**src/rtl/board_reset_seq_pkg.sv**
```systemverilog
// Shared definitions for the board reset sequencer: FSM state encodings
// (also shown on the debug LEDs) and a counter-width helper.
package board_reset_seq_pkg;

  localparam int STATE_W = 2;

  // Encodings are visible on state_dbg, so keep them stable for the LED decode.
  typedef enum logic [STATE_W-1:0] {
    ST_WAIT_LOCK = 2'd0,
    ST_HOLD      = 2'd1,
    ST_RELEASE   = 2'd2,
    ST_RUN       = 2'd3
  } state_e;

  // Width of a counter that runs 0..v-1 and is always cleared at its
  // terminal count, so it never has to hold v itself. Minimum of one bit.
  function automatic int cnt_w(input int v);
    return (v < 2) ? 1 : $clog2(v);
  endfunction

endpackage

```
**src/rtl/board_reset_seq_if.sv**
```systemverilog
// Board-facing signal bundle of the reset sequencer. The master side is the
// sequencer itself (consumes PLL lock and buttons, produces resets and
// debounced buttons); the slave side is the board/user logic.
interface board_reset_seq_if #(
  parameter int N_BTN     = 2,
  parameter int N_RST_OUT = 3
);

  logic                                    locked;
  logic [N_BTN-1:0]                        btn_raw;
  logic [N_BTN-1:0]                        btn_db;
  logic [N_BTN-1:0]                        btn_press;
  logic [N_RST_OUT-1:0]                    rst_out;
  logic                                    ready;
  logic [board_reset_seq_pkg::STATE_W-1:0] state_dbg;

  modport master (
    input  locked,
    input  btn_raw,
    output btn_db,
    output btn_press,
    output rst_out,
    output ready,
    output state_dbg
  );

  modport slave (
    output locked,
    output btn_raw,
    input  btn_db,
    input  btn_press,
    input  rst_out,
    input  ready,
    input  state_dbg
  );

endinterface

```
**src/rtl/board_reset_seq_btn_debounce.sv**
```systemverilog
// One button channel: synchroniser chain, stability counter and a one-cycle
// press pulse. A change on the synchronised input only reaches btn_db after
// DEBOUNCE_CYCLES consecutive edges of disagreement; shorter glitches vanish.
module board_reset_seq_btn_debounce
  import board_reset_seq_pkg::*;
#(
  parameter int SYNC_STAGES     = 3,
  parameter int DEBOUNCE_CYCLES = 50000
) (
  input  logic clk,
  input  logic rst,
  input  logic btn_raw,
  output logic btn_db,
  output logic btn_press
);

  localparam int CNT_W = cnt_w(DEBOUNCE_CYCLES);

  logic [SYNC_STAGES-1:0] sync_q;
  logic [SYNC_STAGES-1:0] sync_d;
  logic                   btn_s;
  logic [CNT_W-1:0]       cnt_q;
  logic [CNT_W-1:0]       cnt_d;
  logic                   btn_db_q;
  logic                   btn_db_d;
  logic                   btn_press_q;
  logic                   btn_press_d;

  assign btn_s = sync_q[SYNC_STAGES-1];

  // Shift the raw button into the synchroniser; nothing combinational in front of it.
  always_comb begin
    sync_d = {sync_q[SYNC_STAGES-2:0], btn_raw};
  end

  // Count consecutive disagreeing edges and commit the new level at the terminal count.
  always_comb begin
    cnt_d       = cnt_q;
    btn_db_d    = btn_db_q;
    btn_press_d = 1'b0;
    if (btn_s == btn_db_q) begin
      cnt_d = '0;
    end else if (cnt_q == CNT_W'(DEBOUNCE_CYCLES - 1)) begin
      btn_db_d = btn_s;
      cnt_d    = '0;
    end else begin
      cnt_d = cnt_q + 1'b1;
    end
    btn_press_d = btn_db_d & ~btn_db_q;
  end

  // State registers for the synchroniser, counter and registered outputs.
  always_ff @(posedge clk or posedge rst) begin
    if (rst) begin
      sync_q      <= '0;
      cnt_q       <= '0;
      btn_db_q    <= 1'b0;
      btn_press_q <= 1'b0;
    end else begin
      sync_q      <= sync_d;
      cnt_q       <= cnt_d;
      btn_db_q    <= btn_db_d;
      btn_press_q <= btn_press_d;
    end
  end

  assign btn_db    = btn_db_q;
  assign btn_press = btn_press_q;

endmodule

```
**src/rtl/board_reset_seq.sv**
```systemverilog
// Board-level reset front end sitting between the PLL and user logic.
// Waits for a synchronised PLL lock, holds everything in reset for a settle
// time, then releases the staged resets one by one in ascending order and
// finally raises ready. Losing lock or pressing the reset button drops the
// whole system back into reset on the next edge, all stages at once.
module board_reset_seq
  import board_reset_seq_pkg::*;
#(
  parameter int N_BTN            = 2,
  parameter int SYNC_STAGES      = 3,
  parameter int DEBOUNCE_CYCLES  = 50000,
  parameter int LOCK_HOLD_CYCLES = 1024,
  parameter int N_RST_OUT        = 3,
  parameter int STAGE_GAP_CYCLES = 16,
  parameter int RST_BTN_IDX      = 0
) (
  input  logic                      CLOCK_50,
  input  logic                      rst,
  board_reset_seq_if.master         bus
);

  localparam int HOLD_W = cnt_w(LOCK_HOLD_CYCLES);
  localparam int GAP_W  = cnt_w(STAGE_GAP_CYCLES);
  localparam int IDX_W  = cnt_w(N_RST_OUT);

  logic [SYNC_STAGES-1:0] lock_sync_q;
  logic [SYNC_STAGES-1:0] lock_sync_d;
  logic                   lock_s;

  logic [N_BTN-1:0]       btn_raw_w;
  logic [N_BTN-1:0]       btn_db_w;
  logic [N_BTN-1:0]       btn_press_w;
  logic                   rst_req;

  state_e                 state_q;
  state_e                 state_d;
  logic [HOLD_W-1:0]      hold_cnt_q;
  logic [HOLD_W-1:0]      hold_cnt_d;
  logic [GAP_W-1:0]       gap_cnt_q;
  logic [GAP_W-1:0]       gap_cnt_d;
  logic [IDX_W-1:0]       idx_q;
  logic [IDX_W-1:0]       idx_d;
  logic [N_RST_OUT-1:0]   rst_out_q;
  logic [N_RST_OUT-1:0]   rst_out_d;
  logic                   ready_q;
  logic                   ready_d;

  assign btn_raw_w = bus.btn_raw;

  // One debouncer per button; each owns its own synchroniser chain.
  for (genvar i = 0; i < N_BTN; i++) begin : g_btn
    board_reset_seq_btn_debounce #(
      .SYNC_STAGES     (SYNC_STAGES),
      .DEBOUNCE_CYCLES (DEBOUNCE_CYCLES)
    ) u_btn_debounce (
      .clk       (CLOCK_50),
      .rst       (rst),
      .btn_raw   (btn_raw_w[i]),
      .btn_db    (btn_db_w[i]),
      .btn_press (btn_press_w[i])
    );
  end

  // PLL lock is asynchronous to CLOCK_50, so it goes through a plain shift register first.
  always_comb begin
    lock_sync_d = {lock_sync_q[SYNC_STAGES-2:0], bus.locked};
  end

  // Lock synchroniser register.
  always_ff @(posedge CLOCK_50 or posedge rst) begin
    if (rst) begin
      lock_sync_q <= '0;
    end else begin
      lock_sync_q <= lock_sync_d;
    end
  end

  assign lock_s  = lock_sync_q[SYNC_STAGES-1];
  assign rst_req = ~lock_s | btn_db_w[RST_BTN_IDX];

  // Next-state logic: a reset request overrides everything, otherwise walk
  // WAIT_LOCK -> HOLD -> RELEASE -> RUN, dropping one reset stage per gap.
  always_comb begin
    state_d    = state_q;
    hold_cnt_d = hold_cnt_q;
    gap_cnt_d  = gap_cnt_q;
    idx_d      = idx_q;
    rst_out_d  = rst_out_q;
    ready_d    = ready_q;

    if (rst_req) begin
      state_d    = ST_WAIT_LOCK;
      hold_cnt_d = '0;
      gap_cnt_d  = '0;
      idx_d      = '0;
      rst_out_d  = '1;
      ready_d    = 1'b0;
    end else begin
      case (state_q)
        ST_WAIT_LOCK: begin
          state_d    = ST_HOLD;
          hold_cnt_d = '0;
        end

        ST_HOLD: begin
          if (hold_cnt_q == HOLD_W'(LOCK_HOLD_CYCLES - 1)) begin
            hold_cnt_d   = '0;
            gap_cnt_d    = '0;
            idx_d        = IDX_W'(1);
            rst_out_d[0] = 1'b0;
            if (N_RST_OUT == 1) begin
              state_d = ST_RUN;
              ready_d = 1'b1;
            end else begin
              state_d = ST_RELEASE;
            end
          end else begin
            hold_cnt_d = hold_cnt_q + 1'b1;
          end
        end

        ST_RELEASE: begin
          if (gap_cnt_q == GAP_W'(STAGE_GAP_CYCLES - 1)) begin
            gap_cnt_d          = '0;
            rst_out_d[idx_q]   = 1'b0;
            idx_d              = idx_q + 1'b1;
            if (idx_q == IDX_W'(N_RST_OUT - 1)) begin
              state_d = ST_RUN;
              ready_d = 1'b1;
            end
          end else begin
            gap_cnt_d = gap_cnt_q + 1'b1;
          end
        end

        ST_RUN: begin
          rst_out_d = '0;
          ready_d   = 1'b1;
        end

        default: begin
          state_d = ST_WAIT_LOCK;
        end
      endcase
    end
  end

  // FSM, counters and registered reset outputs; async reset puts every stage back in reset.
  always_ff @(posedge CLOCK_50 or posedge rst) begin
    if (rst) begin
      state_q    <= ST_WAIT_LOCK;
      hold_cnt_q <= '0;
      gap_cnt_q  <= '0;
      idx_q      <= '0;
      rst_out_q  <= '1;
      ready_q    <= 1'b0;
    end else begin
      state_q    <= state_d;
      hold_cnt_q <= hold_cnt_d;
      gap_cnt_q  <= gap_cnt_d;
      idx_q      <= idx_d;
      rst_out_q  <= rst_out_d;
      ready_q    <= ready_d;
    end
  end

  assign bus.btn_db    = btn_db_w;
  assign bus.btn_press = btn_press_w;
  assign bus.rst_out   = rst_out_q;
  assign bus.ready     = ready_q;
  assign bus.state_dbg = state_q;

endmodule
```
**src/flat_wrapper.sv**
```systemverilog
// flat-port wrapper written by rule: the top's interface ports become plain ports
module board_reset_seq_flat import board_reset_seq_pkg::*;
#(
  parameter int N_BTN            = 2,
  parameter int SYNC_STAGES      = 3,
  parameter int DEBOUNCE_CYCLES  = 50000,
  parameter int LOCK_HOLD_CYCLES = 1024,
  parameter int N_RST_OUT        = 3,
  parameter int STAGE_GAP_CYCLES = 16,
  parameter int RST_BTN_IDX      = 0
)
  (CLOCK_50, rst, bus_locked, bus_btn_raw, bus_btn_db, bus_btn_press, bus_rst_out, bus_ready, bus_state_dbg);
  board_reset_seq_if #(.N_BTN(N_BTN), .N_RST_OUT(N_RST_OUT)) bus_i ();
  input  logic CLOCK_50;
  input  logic rst;
  input wire logic [$bits(bus_i.locked)-1:0] bus_locked;
  input wire logic [$bits(bus_i.btn_raw)-1:0] bus_btn_raw;
  output wire logic [$bits(bus_i.btn_db)-1:0] bus_btn_db;
  output wire logic [$bits(bus_i.btn_press)-1:0] bus_btn_press;
  output wire logic [$bits(bus_i.rst_out)-1:0] bus_rst_out;
  output wire logic [$bits(bus_i.ready)-1:0] bus_ready;
  output wire logic [$bits(bus_i.state_dbg)-1:0] bus_state_dbg;
  assign bus_i.locked = bus_locked;
  assign bus_i.btn_raw = bus_btn_raw;
  assign bus_btn_db = bus_i.btn_db;
  assign bus_btn_press = bus_i.btn_press;
  assign bus_rst_out = bus_i.rst_out;
  assign bus_ready = bus_i.ready;
  assign bus_state_dbg = bus_i.state_dbg;
  board_reset_seq #(.N_BTN(N_BTN), .SYNC_STAGES(SYNC_STAGES), .DEBOUNCE_CYCLES(DEBOUNCE_CYCLES), .LOCK_HOLD_CYCLES(LOCK_HOLD_CYCLES), .N_RST_OUT(N_RST_OUT), .STAGE_GAP_CYCLES(STAGE_GAP_CYCLES), .RST_BTN_IDX(RST_BTN_IDX)) u_core (.CLOCK_50(CLOCK_50), .rst(rst), .bus(bus_i));
endmodule
```
**config.mk**
```make
export PLATFORM = ihp-sg13g2
export DESIGN_NAME = board_reset_seq_flat
export DESIGN_NICKNAME = d
export VERILOG_FILES = /design/src/rtl/board_reset_seq_pkg.sv /design/src/rtl/board_reset_seq_if.sv /design/src/rtl/board_reset_seq_btn_debounce.sv /design/src/rtl/board_reset_seq.sv /design/src/flat_wrapper.sv
export SDC_FILE = /design/constraint.sdc
export NUM_CORES = 1
export LEC_CHECK = 0
export BUFFER_PORTS_ARGS = -buffer_cell sg13g2_buf_2
export CAP_MARGIN = 30
export CORE_MARGIN = 25
export CORE_UTILIZATION = 45
export DETAILED_ROUTE_END_ITERATION = 6
export GPL_TIMING_DRIVEN = 0
export PLACE_DENSITY = 0.66
export SLEW_MARGIN = 10
export SYNTH_ARGS = -nofsm -noshare
export SYNTH_HDL_FRONTEND = slang
export SYNTH_SLANG_ARGS = --single-unit
```
**constraint.sdc**
```tcl
create_clock -name CLOCK_50 -period 1.5 [get_ports CLOCK_50]
set_input_delay 0.225 -clock CLOCK_50 [delete_from_list [all_inputs] [get_ports CLOCK_50]]
set_output_delay 0.225 -clock CLOCK_50 [all_outputs]
set_load 0.005 [all_outputs]
```
==> impl_metrics.json, run 1 <==
{
  "placement.cell_area_mm2": 0.00598,
  "setup_repair_after_global_routing_missed_its_margin": "false",
  "post_synth_most_frequent_cells": "sg13g2_dfrbpq_1 (67), sg13g2_nor2_1 (48), sg13g2_xnor2_1 (25)",
  "synth_largest_type_area_fraction": 0.574,
  "grt_first_pass_wirelength_um": 13800,
  "dieArea_mm2": 0.0265,
  "fanout_violations": 1,
  "worstHoldStart": "u_core.g_btn[0].u_btn_debounce.sync_q[0]",
  "synth_comb_area_leader": "simple AND/OR/NAND/NOR gates",
  "r2r_setup_slack_ns": 0.30,
  "timing.critical_path.required_ns": 1.70,
  "run_status": "finished, violations left",
  "yosysTopAreaCell": "sg13g2_dfrbpq_1",
  "setup-violations-final": 0,
  "syn-cell-area_mm2": 0.00572,
  "tritoncts": "done",
  "power_density_mw_per_mm2": 606,
  "worst_hold_path.num_cells": 0,
  "num_antenna_cells": 0,
  "tritoncts.num_buffers": 17,
  "postSynth.topFlopCell": "sg13g2_dfrbpq_1",
  "rr_worst_depth": 6,
  "timing_worst_setup_path_type": "register to register",
  "layout-drive-gt1-share": 0.106,
  "tapcell.inserted": 0,
  "violations": "max-fanout violations",
  "relSlewSlack": 0.867,
  "hpwlAfterDp_um": 5750,
  "final-max-slew-violation-count": 0,
  "place.gp.congestion": 0.481,
  "timing.critical_path.arrival_ns": 1.41,
  "antenna_found_initial": 0,
  "yosys.cell_count.top_type": "sg13g2_dfrbpq_1",
  "yosys_warnings": 1,
  "synth_mux_area_frac": 0.0127,
  "post_cts_resized": 0,
  "timing_worst_slew_pin_value_ns": 0.332,
  "largest_vdd_supply_drop_uv": 3290,
  "width_of_the_die_um": 163,
  "initial_core_util": 0.467,
  "crit_fanout": 8,
  "firstDrtPassIters": 4,
  "worst_setup_path_start_kind": "register",
  "cts_buffer_depth": 2,
  "post-cts-setup-buffers": 0,
  "synth_simple_gate_area_share": 0.233,
  "first_global_vias": 2300,
  "clock-skew-final_ns": 0.00441,
  "final_area_mm2": 0.00649,
  "num_vias": 2320,
  "netlist_instances": 311,
  "post_synth_num_cell_types": 31,
  "clkSlewWorstSetupHoldPaths_ns": 0.03,
  "final_min_period_over_clock_period": 0.801,
  "final_nets": 370,
  "worstSkewPairLatency_ns": 0.33,
  "ys_ff_latch": 67,
  "maxClockFrequency_ghz": 0.832,
  "synth-compound-area-share": 0.0450,
  "die_h_um": 163,
  "synth_seq_area_share": 0.574,
  "syn_nets": 316,
  "synth_xor_xnor_area_share": 0.101,
  "fp-row-count": 29,
  "fp.coreArea_mm2": 0.0123,
  "syn_area_per_cell_um2": 18.4,
  "setup-tns-final_ns": 0,
  "cts-root-buf": "sg13g2_buf_4",
  "grt_max_degree": 17,
  "globalRoute.totalOverflow": 0,
  "min_path_type": "register to register",
  "detail-route-antenna-nets": 0,
  "worst_r2r_endpoint": "u_core.g_btn[1].u_btn_debounce.cnt_q[9]",
  "numClockSinks": 67,
  "synth.top_cells.by_area": "sg13g2_dfrbpq_1 (57%), sg13g2_xnor2_1 (6.3%), sg13g2_nor2_1 (6.1%)",
  "postRouteWirelength_um": 8140,
  "r2r-start": "u_core.g_btn[1].u_btn_debounce.cnt_q[0]",
  "drv_cap": 0,
  "cts-htree-levels": 4,
  "finalHoldViolCount": 0,
  "design_power_total_w": 0.00394,
  "hold-path-endpoint": "u_core.g_btn[0].u_btn_debounce.sync_q[1]",
  "total_leakage_power_nw": 393,
  "grt_util_all_layers": 0.0452,
  "io_buffer_count": 14,
  "whs_ns": 0.193,
  "period_needed_ns": 1.20,
  "drc_errors": 0,
  "detail_route.wl_per_cell_um": 21.6,
  "drtIter0Drc": 108,
  "layout-area-overhead-vs-synth_pct": 13.5,
  "design.portCount": 15,
  "viasPerCell": 6.17,
  "timing.critical_path.to_type": "register"
}
[metal layers]
metal	up-vias	GRT usage	wire length, µm
Metal2	1064	0.113	4300
Metal4	0	0	144
Metal1	1230	-	-
Metal5	-	0	0
Metal3	26	0.0722	3690
[stage by stage]
step	cells	util	worst slack (ns)
final	376	0.530	0.298
after global routing	376	0.530	0.189
after CTS	376	0.530	0.298
after detailed placement	343	0.488	0.306
after global placement	325	0.477	0.184
after floorplan	311	-	0.487
[cell type report]
cell class,count,area (µm²)
multi-input cells,215,2240
repair buffers,35,307
plain buffers,14,114
fillers,678,5770
clock inverters,13,70.8
flip-flops and latches,67,3280
inverters,15,83.5
clock buffers,17,392
[placed cells by master, fill, tap and decap left out, types with 6 or more instances in the layout]
cell type	n
sg13g2_dfrbpq_1	67
sg13g2_nor2_1	48
sg13g2_buf_1	28
sg13g2_inv_1	27
sg13g2_xnor2_1	25
sg13g2_buf_2	17
sg13g2_buf_8	16
sg13g2_nand2_1	15
sg13g2_xor2_1	15
sg13g2_nor4_1	15
sg13g2_nor3_1	14
sg13g2_nand4_1	13
sg13g2_nand3_1	11
sg13g2_a21oi_1	7
sg13g2_nor2b_1	7
sg13g2_a21o_1	7
sg13g2_o21ai_1	6
[sequential cells by signal, indices dropped and copies added (netlist names), 3 cells and up]
register,count
u_core.bus.rst_out,3
u_core.g_btn.u_btn_debounce.cnt_q,32
u_core.g_btn.u_btn_debounce.sync_q,6
u_core.gap_cnt_q,4
u_core.hold_cnt_q,10
u_core.lock_sync_q,3
[worst max path at each step]
stage / from / end / slack (ns) / cells past startpoint
after floorplan: rst / u_core.bus.ready / 0.49 / 1
after global placement: rst / u_core.lock_sync_q[0] / 0.18 / 2
after detailed placement: u_core.g_btn[1].u_btn_debounce.cnt_q[1] / u_core.g_btn[1].u_btn_debounce.cnt_q[9] / 0.31 / 6
after CTS: u_core.g_btn[1].u_btn_debounce.cnt_q[1] / u_core.g_btn[1].u_btn_debounce.cnt_q[9] / 0.30 / 6
after global routing: u_core.bus.state_dbg[0] / u_core.gap_cnt_q[1] / 0.19 / 7
final: u_core.g_btn[1].u_btn_debounce.cnt_q[0] / u_core.g_btn[1].u_btn_debounce.cnt_q[9] / 0.30 / 6
[cell families after synthesis]
logic type,after synthesis
xor gates and xnor gates,40
DFF,67
buffers and inverters,29
muxes,4
AOI/OAI and AO/OA,24
and+or+nand+nor,147
[where the power goes]
| group | internal [W] | switching, W |
|---|---|---|
| clock | 0.000828 | 0.000508 |
| combinational | 0.0000473 | 0.0000748 |
| sequential | 0.00245 | 0.0000237 |
| total | 0.00333 | 0.000606 |
[critical path: stages (launching register included)]
cell and delay (ns):
sg13g2_dfrbpq_1 0.24, sg13g2_nand4_1 0.12, sg13g2_buf_4 0.11, sg13g2_buf_1 0.13
sg13g2_or3_1 0.15, sg13g2_o21ai_1 0.23, sg13g2_nor2_1 0.09
[timing repair]
item	CTS	global route
endpoints found under the hold margin	3	0
endpoints found under the setup margin	0	0
hold buffers	3	0
(Power assumes the default switching activity.)
==> run 2, diff against run 1 <==
Settings changed: ABC_AREA set to 1, PLACE_DENSITY 0.66 to unset.
Clock period 1.5 ns to 1.2 ns, I/O delays scaled along.
==> run 2 against run 1 <==
Net effect: the run ends with max-fanout violations, negative setup slack unresolved; via count increased by 7.8%; register-to-register slack got worse by 0.38 ns; sequential power grew 33%; hold slack lost 0.026 ns; total power grew 42%; final area rose by 6.6%; final cell count increased by 22%.
==> impl_metrics.json, run 2 <==
{
  "worst_setup_path_start_kind": "register",
  "design.portCount": 15,
  "globalRoute.totalOverflow": 0,
  "hpwlAfterDp_um": 5630,
  "final_min_period_over_clock_period": 1.07,
  "syn-cell-area_mm2": 0.00544,
  "num_vias": 2502,
  "ys_ff_latch": 67,
  "min_path_type": "input port to async pin",
  "layout.cells.most_common": "sg13g2_buf_1",
  "largest_vdd_supply_drop_uv": 6350,
  "viasPerCell": 5.44,
  "io_buffer_count": 14,
  "largest_reg_flops": 32,
  "layout-area-overhead-vs-synth_pct": 27.2,
  "run_status": "finished, violations left",
  "drc_errors": 0,
  "post_synth_most_frequent_cells": "sg13g2_dfrbpq_1 (67), sg13g2_inv_1 (56), sg13g2_nor2_1 (53)",
  "crit_path_cell_trace": "inv_2 > nor3_2 > nand4_1 > buf_1 > nor3_2 > nand3_1 > nor3_2 > nand2_2 > nand2b_1 > nor2b_1",
  "grt_util_all_layers": 0.0504,
  "cts_buffer_depth": 2,
  "synth_largest_type_area_fraction": 0.603,
  "fp.coreArea_mm2": 0.0116,
  "final-max-slew-violation-count": 0,
  "worstSkewPairLatency_ns": 0.33,
  "setup-violations-final": 14,
  "tritoncts": "done",
  "grt_max_degree": 17,
  "final_core_density": 0.597,
  "clock-skew-final_ns": 0.00409,
  "crit_path_frequent_cell": "sg13g2_nor3_2",
  "post_synth_num_cell_types": 24,
  "layout.filler_cells": 617,
  "drtIter0Drc": 202,
  "numClockSinks": 67,
  "timing_worst_setup_path_type": "register to register",
  "violations": "max-fanout violations, negative setup slack",
  "num_antenna_cells": 0,
  "place.gp.congestion": 0.479,
  "cts-htree-levels": 4,
  "dieArea_mm2": 0.0256,
  "crit_path_top_delay_cell": "sg13g2_dfrbpq_1",
  "postSynth.topFlopCell": "sg13g2_dfrbpq_1",
  "postRouteWirelength_um": 9140,
  "total_leakage_power_nw": 328,
  "pre_cts_slack_ns": -0.325,
  "fp-row-count": 28,
  "yosysTopAreaCell": "sg13g2_dfrbpq_1",
  "top_register": "u_core.g_btn.u_btn_debounce.cnt_q",
  "synth_seq_area_share": 0.603,
  "finalHoldViolCount": 0,
  "firstDrtPassIters": 4,
  "netlist_instances": 331,
  "width_of_the_die_um": 160,
  "largestRegisters": "u_core.g_btn.u_btn_debounce.cnt_q x32, u_core.hold_cnt_q x10, u_core.g_btn.u_btn_debounce.sync_q x6",
  "layout-drive-gt1-share": 0.241,
  "maxClockFrequency_ghz": 0.780,
  "initial_core_util": 0.470,
  "first_global_vias": 2512,
  "grt_first_pass_wirelength_um": 14700,
  "timing_worst_slew_pin_value_ns": 0.311,
  "syn_nets": 336,
  "cp_buf_inv_count": 2,
  "cts-root-buf": "sg13g2_buf_4",
  "clkSlewWorstSetupHoldPaths_ns": 0.03,
  "kind_of_cell_adding_the_most_delay_to_the_critical_path": "simple AND/OR/NAND/NOR gates",
  "timing.critical_path.required_ns": 1.41,
  "syn_area_per_cell_um2": 16.4,
  "antenna_found_initial": 0,
  "yosys.cell_count.top_type": "sg13g2_dfrbpq_1",
  "relSlewSlack": 0.876,
  "setup_repair_after_global_routing_missed_its_margin": "true",
  "design_power_total_w": 0.00561,
  "setup-tns-final_ns": -0.543,
  "power_density_mw_per_mm2": 810,
  "detail_route.wl_per_cell_um": 19.9,
  "die_h_um": 160,
  "timing.critical_path.to_type": "register",
  "final_critical_path_setup_slack_ns": -0.0829,
  "timing.critical_path.arrival_ns": 1.49,
  "mostFrequentLayoutCells": "sg13g2_buf_1 (79), sg13g2_dfrbpq_1 (58), sg13g2_inv_1 (56)",
  "fanout_violations": 1,
  "tapcell.inserted": 0,
  "drv_cap": 0,
  "final_nets": 454,
  "yosys_warnings": 1,
  "crit_fanout": 4,
  "detail-route-antenna-nets": 0,
  "worst_path_largest_cell_delay_ns": 0.19,
  "synth.top_cells.by_area": "sg13g2_dfrbpq_1 (60%), sg13g2_nor2_1 (7.1%), sg13g2_nor3_1 (6.3%)",
  "tritoncts.num_buffers": 17,
  "period_needed_ns": 1.28
}
[run 2: changes by cell type after synthesis, sizes merged, moves of 9 or more]
cell,change
xor2,-15
o21ai,+13
nand2,+17
inv,+41
nor4,-12
buf,-9
xnor2,-22
nor3,+32
[run 2: path summary, 6_finish.rpt]
| kind | startpoint | depth (start not counted) | slack (ns) | to |
|---|---|---|---|---|
| worst min register to register | u_core.g_btn[1].u_btn_debounce.sync_q[1] | 0 | 0.19 | u_core.g_btn[1].u_btn_debounce.sync_q[2] |
| worst min-delay path | rst | 3 | 0.17 | u_core.gap_cnt_q[3] |
| max in group asynchronous | rst | 6 | 0.29 | u_core.g_btn[0].u_btn_debounce.cnt_q[11] |
| worst max-delay path | u_core.g_btn[0].u_btn_debounce.cnt_q[2] | 10 | -0.08 | u_core.g_btn[0].u_btn_debounce.cnt_q[15] |
| min in group CLOCK_50 | u_core.g_btn[1].u_btn_debounce.sync_q[1] | 0 | 0.19 | u_core.g_btn[1].u_btn_debounce.sync_q[2] |
| worst max register to register | u_core.g_btn[0].u_btn_debounce.cnt_q[2] | 10 | -0.08 | u_core.g_btn[0].u_btn_debounce.cnt_q[15] |
[run 2: worst min-delay path, delay by kind of cell]
kind                   cells  cell delay, ns
buffers and inverters      3            0.20
[run 2: logic make-up after synthesis]
kind of cell / synth area share
buf+inv: 0.0627
compound gates: 0.0537
xor+xnor: 0.00801
simple gates: 0.272
flops: 0.603
[run 2: repair_timing]
action | 4_1_cts | 5_1_grt
hold buffers | 3 | 0
endpoints found under the setup margin | 35 | 39
hold endpoints to repair | 3 | 0
pin swaps | 18 | 29
resized for setup | 30 | 30
setup buffers | 51 | 33
[run 2: through the flow]
stage               hold WS [ns]  cells  cell area, µm²
floorplan                  0.184    331            5460
detailed placement         0.186    359            5690
CTS                        0.166    440            6670
finish                     0.167    460            6920
global route               0.173    460            6920
global placement           0.184    345            5590
[run 2: metal layers]
layer,vias to the layer above,routed length (µm),track usage
Metal2,1087,5100,0.130
Metal4,0,225,0.000872
Metal3,41,3820,0.0772
Metal1,1374,-,-
Metal5,-,0,0
[run 2: final cells by class]
cell class	count	area, µm²	share of cell area
Sequential cell	67	3300	0.477
Multi-Input combinational cell	203	1990	0.288
Timing Repair Buffer	99	800	0.116
Clock buffer	17	392	0.0566
Inverter	56	328	0.0475
Clock inverter	13	70.8	0.0102
Buffer	5	36.3	0.00525
[run 2: report_power, final]
part	internal, W	switching, W	total, W
combinational	0.000248	0.000387	0.000635
sequential	0.00322	0.0000741	0.00330
clock	0.00104	0.000637	0.00167
total	0.00451	0.00110	0.00561
==> run 3, diff against run 2 <==
Settings changed: BUFFER_PORTS_ARGS -buffer_cell sg13g2_buf_2 to unset, DONT_BUFFER_PORTS set to 1, SYNTH_HIERARCHICAL set to 1.
==> run 3 against run 2 <==
Net effect: the run still ends with max-fanout violations, negative setup slack unresolved; sequential share of layout area rose by 4.2 points; utilization is 4.9 points lower; largest power group unchanged; sequential power is essentially flat; setup slack worse by 0.018 ns; synthesized cell count is 1.2% lower; total power decreased by 1.7%.
==> impl_metrics.json, run 3 <==
{
  "io_buffer_count": 0,
  "final_area_mm2": 0.00634,
  "violations": "max-fanout violations, negative setup slack",
  "fp-row-count": 28,
  "num_antenna_cells": 0,
  "grt_first_pass_wirelength_um": 13800,
  "initial_core_util": 0.470,
  "worst_r2r_endpoint": "u_core/g_btn[1].u_btn_debounce/cnt_q[15]",
  "detail_route.wl_per_cell_um": 20.4,
  "ys_ff_latch": 67,
  "syn-cell-area_mm2": 0.00544,
  "firstDrtPassIters": 4,
  "design_power_total_w": 0.00551,
  "crit_fanout": 4,
  "crit_path_frequent_cell": "sg13g2_nor3_2",
  "final_nets": 396,
  "crit_path_top_delay_cell": "sg13g2_dfrbpq_2",
  "r2r_setup_slack_ns": -0.10,
  "postRouteWirelength_um": 8190,
  "globalRoute.totalOverflow": 0,
  "worst_setup_path_start_kind": "register",
  "worst_path_largest_cell_delay_ns": 0.19,
  "die_h_um": 160,
  "width_of_the_die_um": 160,
  "dpl.cell_count": 341,
  "fin_cells": 402,
  "drtIter0Drc": 108,
  "synth_largest_type_area_fraction": 0.603,
  "r2r-start": "u_core/g_btn[1].u_btn_debounce/cnt_q[1]",
  "netlist_instances": 327,
  "fanout_violations": 1,
  "clkSlewWorstSetupHoldPaths_ns": 0.03,
  "crit_path_cell_trace": "nand2_2 > nor3_2 > nand4_1 > nor3_2 > nand3_1 > nor3_2 > nand2_2 > nand2b_2 > nor2b_2",
  "detail-route-antenna-nets": 0,
  "largest_vdd_supply_drop_uv": 7920,
  "grt_util_all_layers": 0.0477,
  "total_leakage_power_nw": 362,
  "min_path_type": "input port to async pin",
  "timing_worst_slew_pin_value_ns": 0.241,
  "mostFrequentLayoutCells": "sg13g2_dfrbpq_1 (61), sg13g2_inv_1 (53), sg13g2_nor2_1 (50)",
  "cts_buffer_depth": 2,
  "drc_errors": 0,
  "post_synth_most_frequent_cells": "sg13g2_dfrbpq_1 (67), sg13g2_nor2_1 (56), sg13g2_inv_1 (43)",
  "dieArea_mm2": 0.0256,
  "syn_nets": 332,
  "power_density_mw_per_mm2": 868,
  "finalHoldViolCount": 0,
  "period_needed_ns": 1.30,
  "yosys.cell_count.top_type": "sg13g2_dfrbpq_1",
  "drv_cap": 0,
  "final_critical_path_setup_slack_ns": -0.101,
  "layout.filler_cells": 618,
  "layout.cells.most_common": "sg13g2_dfrbpq_1",
  "grt_max_degree": 17,
  "viasPerCell": 5.75,
  "whs_ns": 0.108,
  "hpwlAfterDp_um": 5620,
  "rr_worst_depth": 9,
  "fp.coreArea_mm2": 0.0116,
  "postSynth.topFlopCell": "sg13g2_dfrbpq_1",
  "pre_cts_slack_ns": -0.257,
  "yosysTopAreaCell": "sg13g2_dfrbpq_1",
  "run_status": "finished, violations left",
  "design.portCount": 15,
  "clock-skew-final_ns": 0.00359,
  "antenna_found_initial": 0,
  "setup_repair_after_global_routing_missed_its_margin": "true",
  "top_register": "u_core/g_btn.u_btn_debounce/cnt_q",
  "layout-area-overhead-vs-synth_pct": 16.6,
  "largest_reg_flops": 32,
  "syn_area_per_cell_um2": 16.6,
  "synth.top_cells.by_area": "sg13g2_dfrbpq_1 (60%), sg13g2_nor2_1 (7.5%), sg13g2_nor3_1 (5.0%)",
  "setup-violations-final": 7,
  "relSlewSlack": 0.904,
  "tritoncts": "done",
  "timing.critical_path.required_ns": 1.42,
  "tritoncts.num_buffers": 17,
  "num_vias": 2313,
  "synth_seq_area_share": 0.603,
  "numClockSinks": 67,
  "worstSkewPairLatency_ns": 0.34,
  "cts-root-buf": "sg13g2_buf_4",
  "first_global_vias": 2365,
  "tapcell.inserted": 0,
  "timing.critical_path.to_type": "register",
  "maxClockFrequency_ghz": 0.769,
  "final_min_period_over_clock_period": 1.08,
  "layout-drive-gt1-share": 0.159,
  "yosys_warnings": 6,
  "post_synth_num_cell_types": 26,
  "final-max-slew-violation-count": 0,
  "timing.critical_path.arrival_ns": 1.52,
  "place.gp.congestion": 0.477,
  "largestRegisters": "u_core/g_btn.u_btn_debounce/cnt_q x32, u_core/hold_cnt_q x10, u_core/g_btn.u_btn_debounce/sync_q x6",
  "placement.cell_area_mm2": 0.00555,
  "cts-htree-levels": 4,
  "timing_worst_setup_path_type": "register to register"
}
run 3: cell count changes in the layout (fill, tap and decap cells not counted), sizes merged, moves of 2 or more:
cell and change:
nand2 +11, and2 +2, nor3 -10, nand3 +3, buf -57, nor4 -2, nor2 +5, o21ai -9
inv -10, nand4 +2, a21oi +2, nand2b +4
run 3: metal layers:
metal	vias to the layer above	part of all wire	wire length, µm	track usage
Metal5	-	0	0	0
Metal4	0	0.018	144	0
Metal3	31	0.45	3680	0.0765
Metal2	1034	0.53	4370	0.119
Metal1	1248	-	-	-
run 3: worst max-delay path by stage:
stage / to / from / depth (start not counted) / slack (ns)
detailed placement: u_core/g_btn[0].u_btn_debounce/cnt_q[15] / u_core/g_btn[0].u_btn_debounce/cnt_q[0] / 9 / -0.26
global route: u_core/g_btn[1].u_btn_debounce/cnt_q[15] / u_core/g_btn[1].u_btn_debounce/cnt_q[1] / 9 / -0.21
finish: u_core/g_btn[1].u_btn_debounce/cnt_q[15] / u_core/g_btn[1].u_btn_debounce/cnt_q[1] / 9 / -0.10
CTS: u_core/g_btn[0].u_btn_debounce/cnt_q[15] / u_core/g_btn[0].u_btn_debounce/cnt_q[1] / 9 / -0.12
floorplan: u_core/g_btn[0].u_btn_debounce/cnt_q[15] / u_core/g_btn[0].u_btn_debounce/cnt_q[0] / 9 / -0.07
global placement: u_core/g_btn[0].u_btn_debounce/cnt_q[15] / u_core/g_btn[0].u_btn_debounce/cnt_q[0] / 9 / -0.24
run 3: power breakdown:
part / internal, W / switching [W]
logic: 0.000181 / 0.000331
registers: 0.00323 / 0.0000836
clock network: 0.00104 / 0.000642
run 3: cell families (layout without fill, tap and decap cells):
| group | count (synthesis) | in the layout | share of synthesized area |
|---|---|---|---|
| flip-flops | 67 | 67 | 0.603 |
| buffers and inverters | 48 | 123 | 0.0503 |
| XOR/XNOR | 3 | 3 | 0.00800 |
| AND/OR/NAND/NOR | 184 | 184 | 0.296 |
| AO/OA/AOI/OAI | 25 | 25 | 0.0423 |
run 3: through the flow:
stage          setup TNS [ns]   util
2_1_floorplan          -0.196      -
3_3_place_gp            -1.23  0.470
3_5_place_dp            -1.53  0.479
4_1_cts                -0.716  0.540
5_1_grt                 -1.47  0.548
6_report               -0.433  0.548
run 3: cell type report:
class	count	area, µm²	area share
Buffer	2	14.5	0.00229
Clock inverter	13	70.8	0.0112
Multi-Input combinational cell	212	1930	0.305
Clock buffer	17	392	0.0618
Sequential cell	67	3290	0.519
Timing Repair Buffer	45	376	0.0592
Inverter	46	265	0.0417
run 3: critical path: cells and delay by family, from the launching register on:
| family | cells | cell delay [ns] |
|---|---|---|
| DFF | 1 | 0.19 |
| and+or+nand+nor | 9 | 0.99 |
run 3: what timing repair did:
| action | in CTS | in global routing |
|---|---|---|
| hold buffers | 3 | 0 |
| pin swaps | 15 | 21 |
| gates resized for setup | 8 | 15 |
| hold endpoints to repair | 3 | 0 |
| setup endpoints to repair | 21 | 30 |
| setup buffers | 34 | 14 |
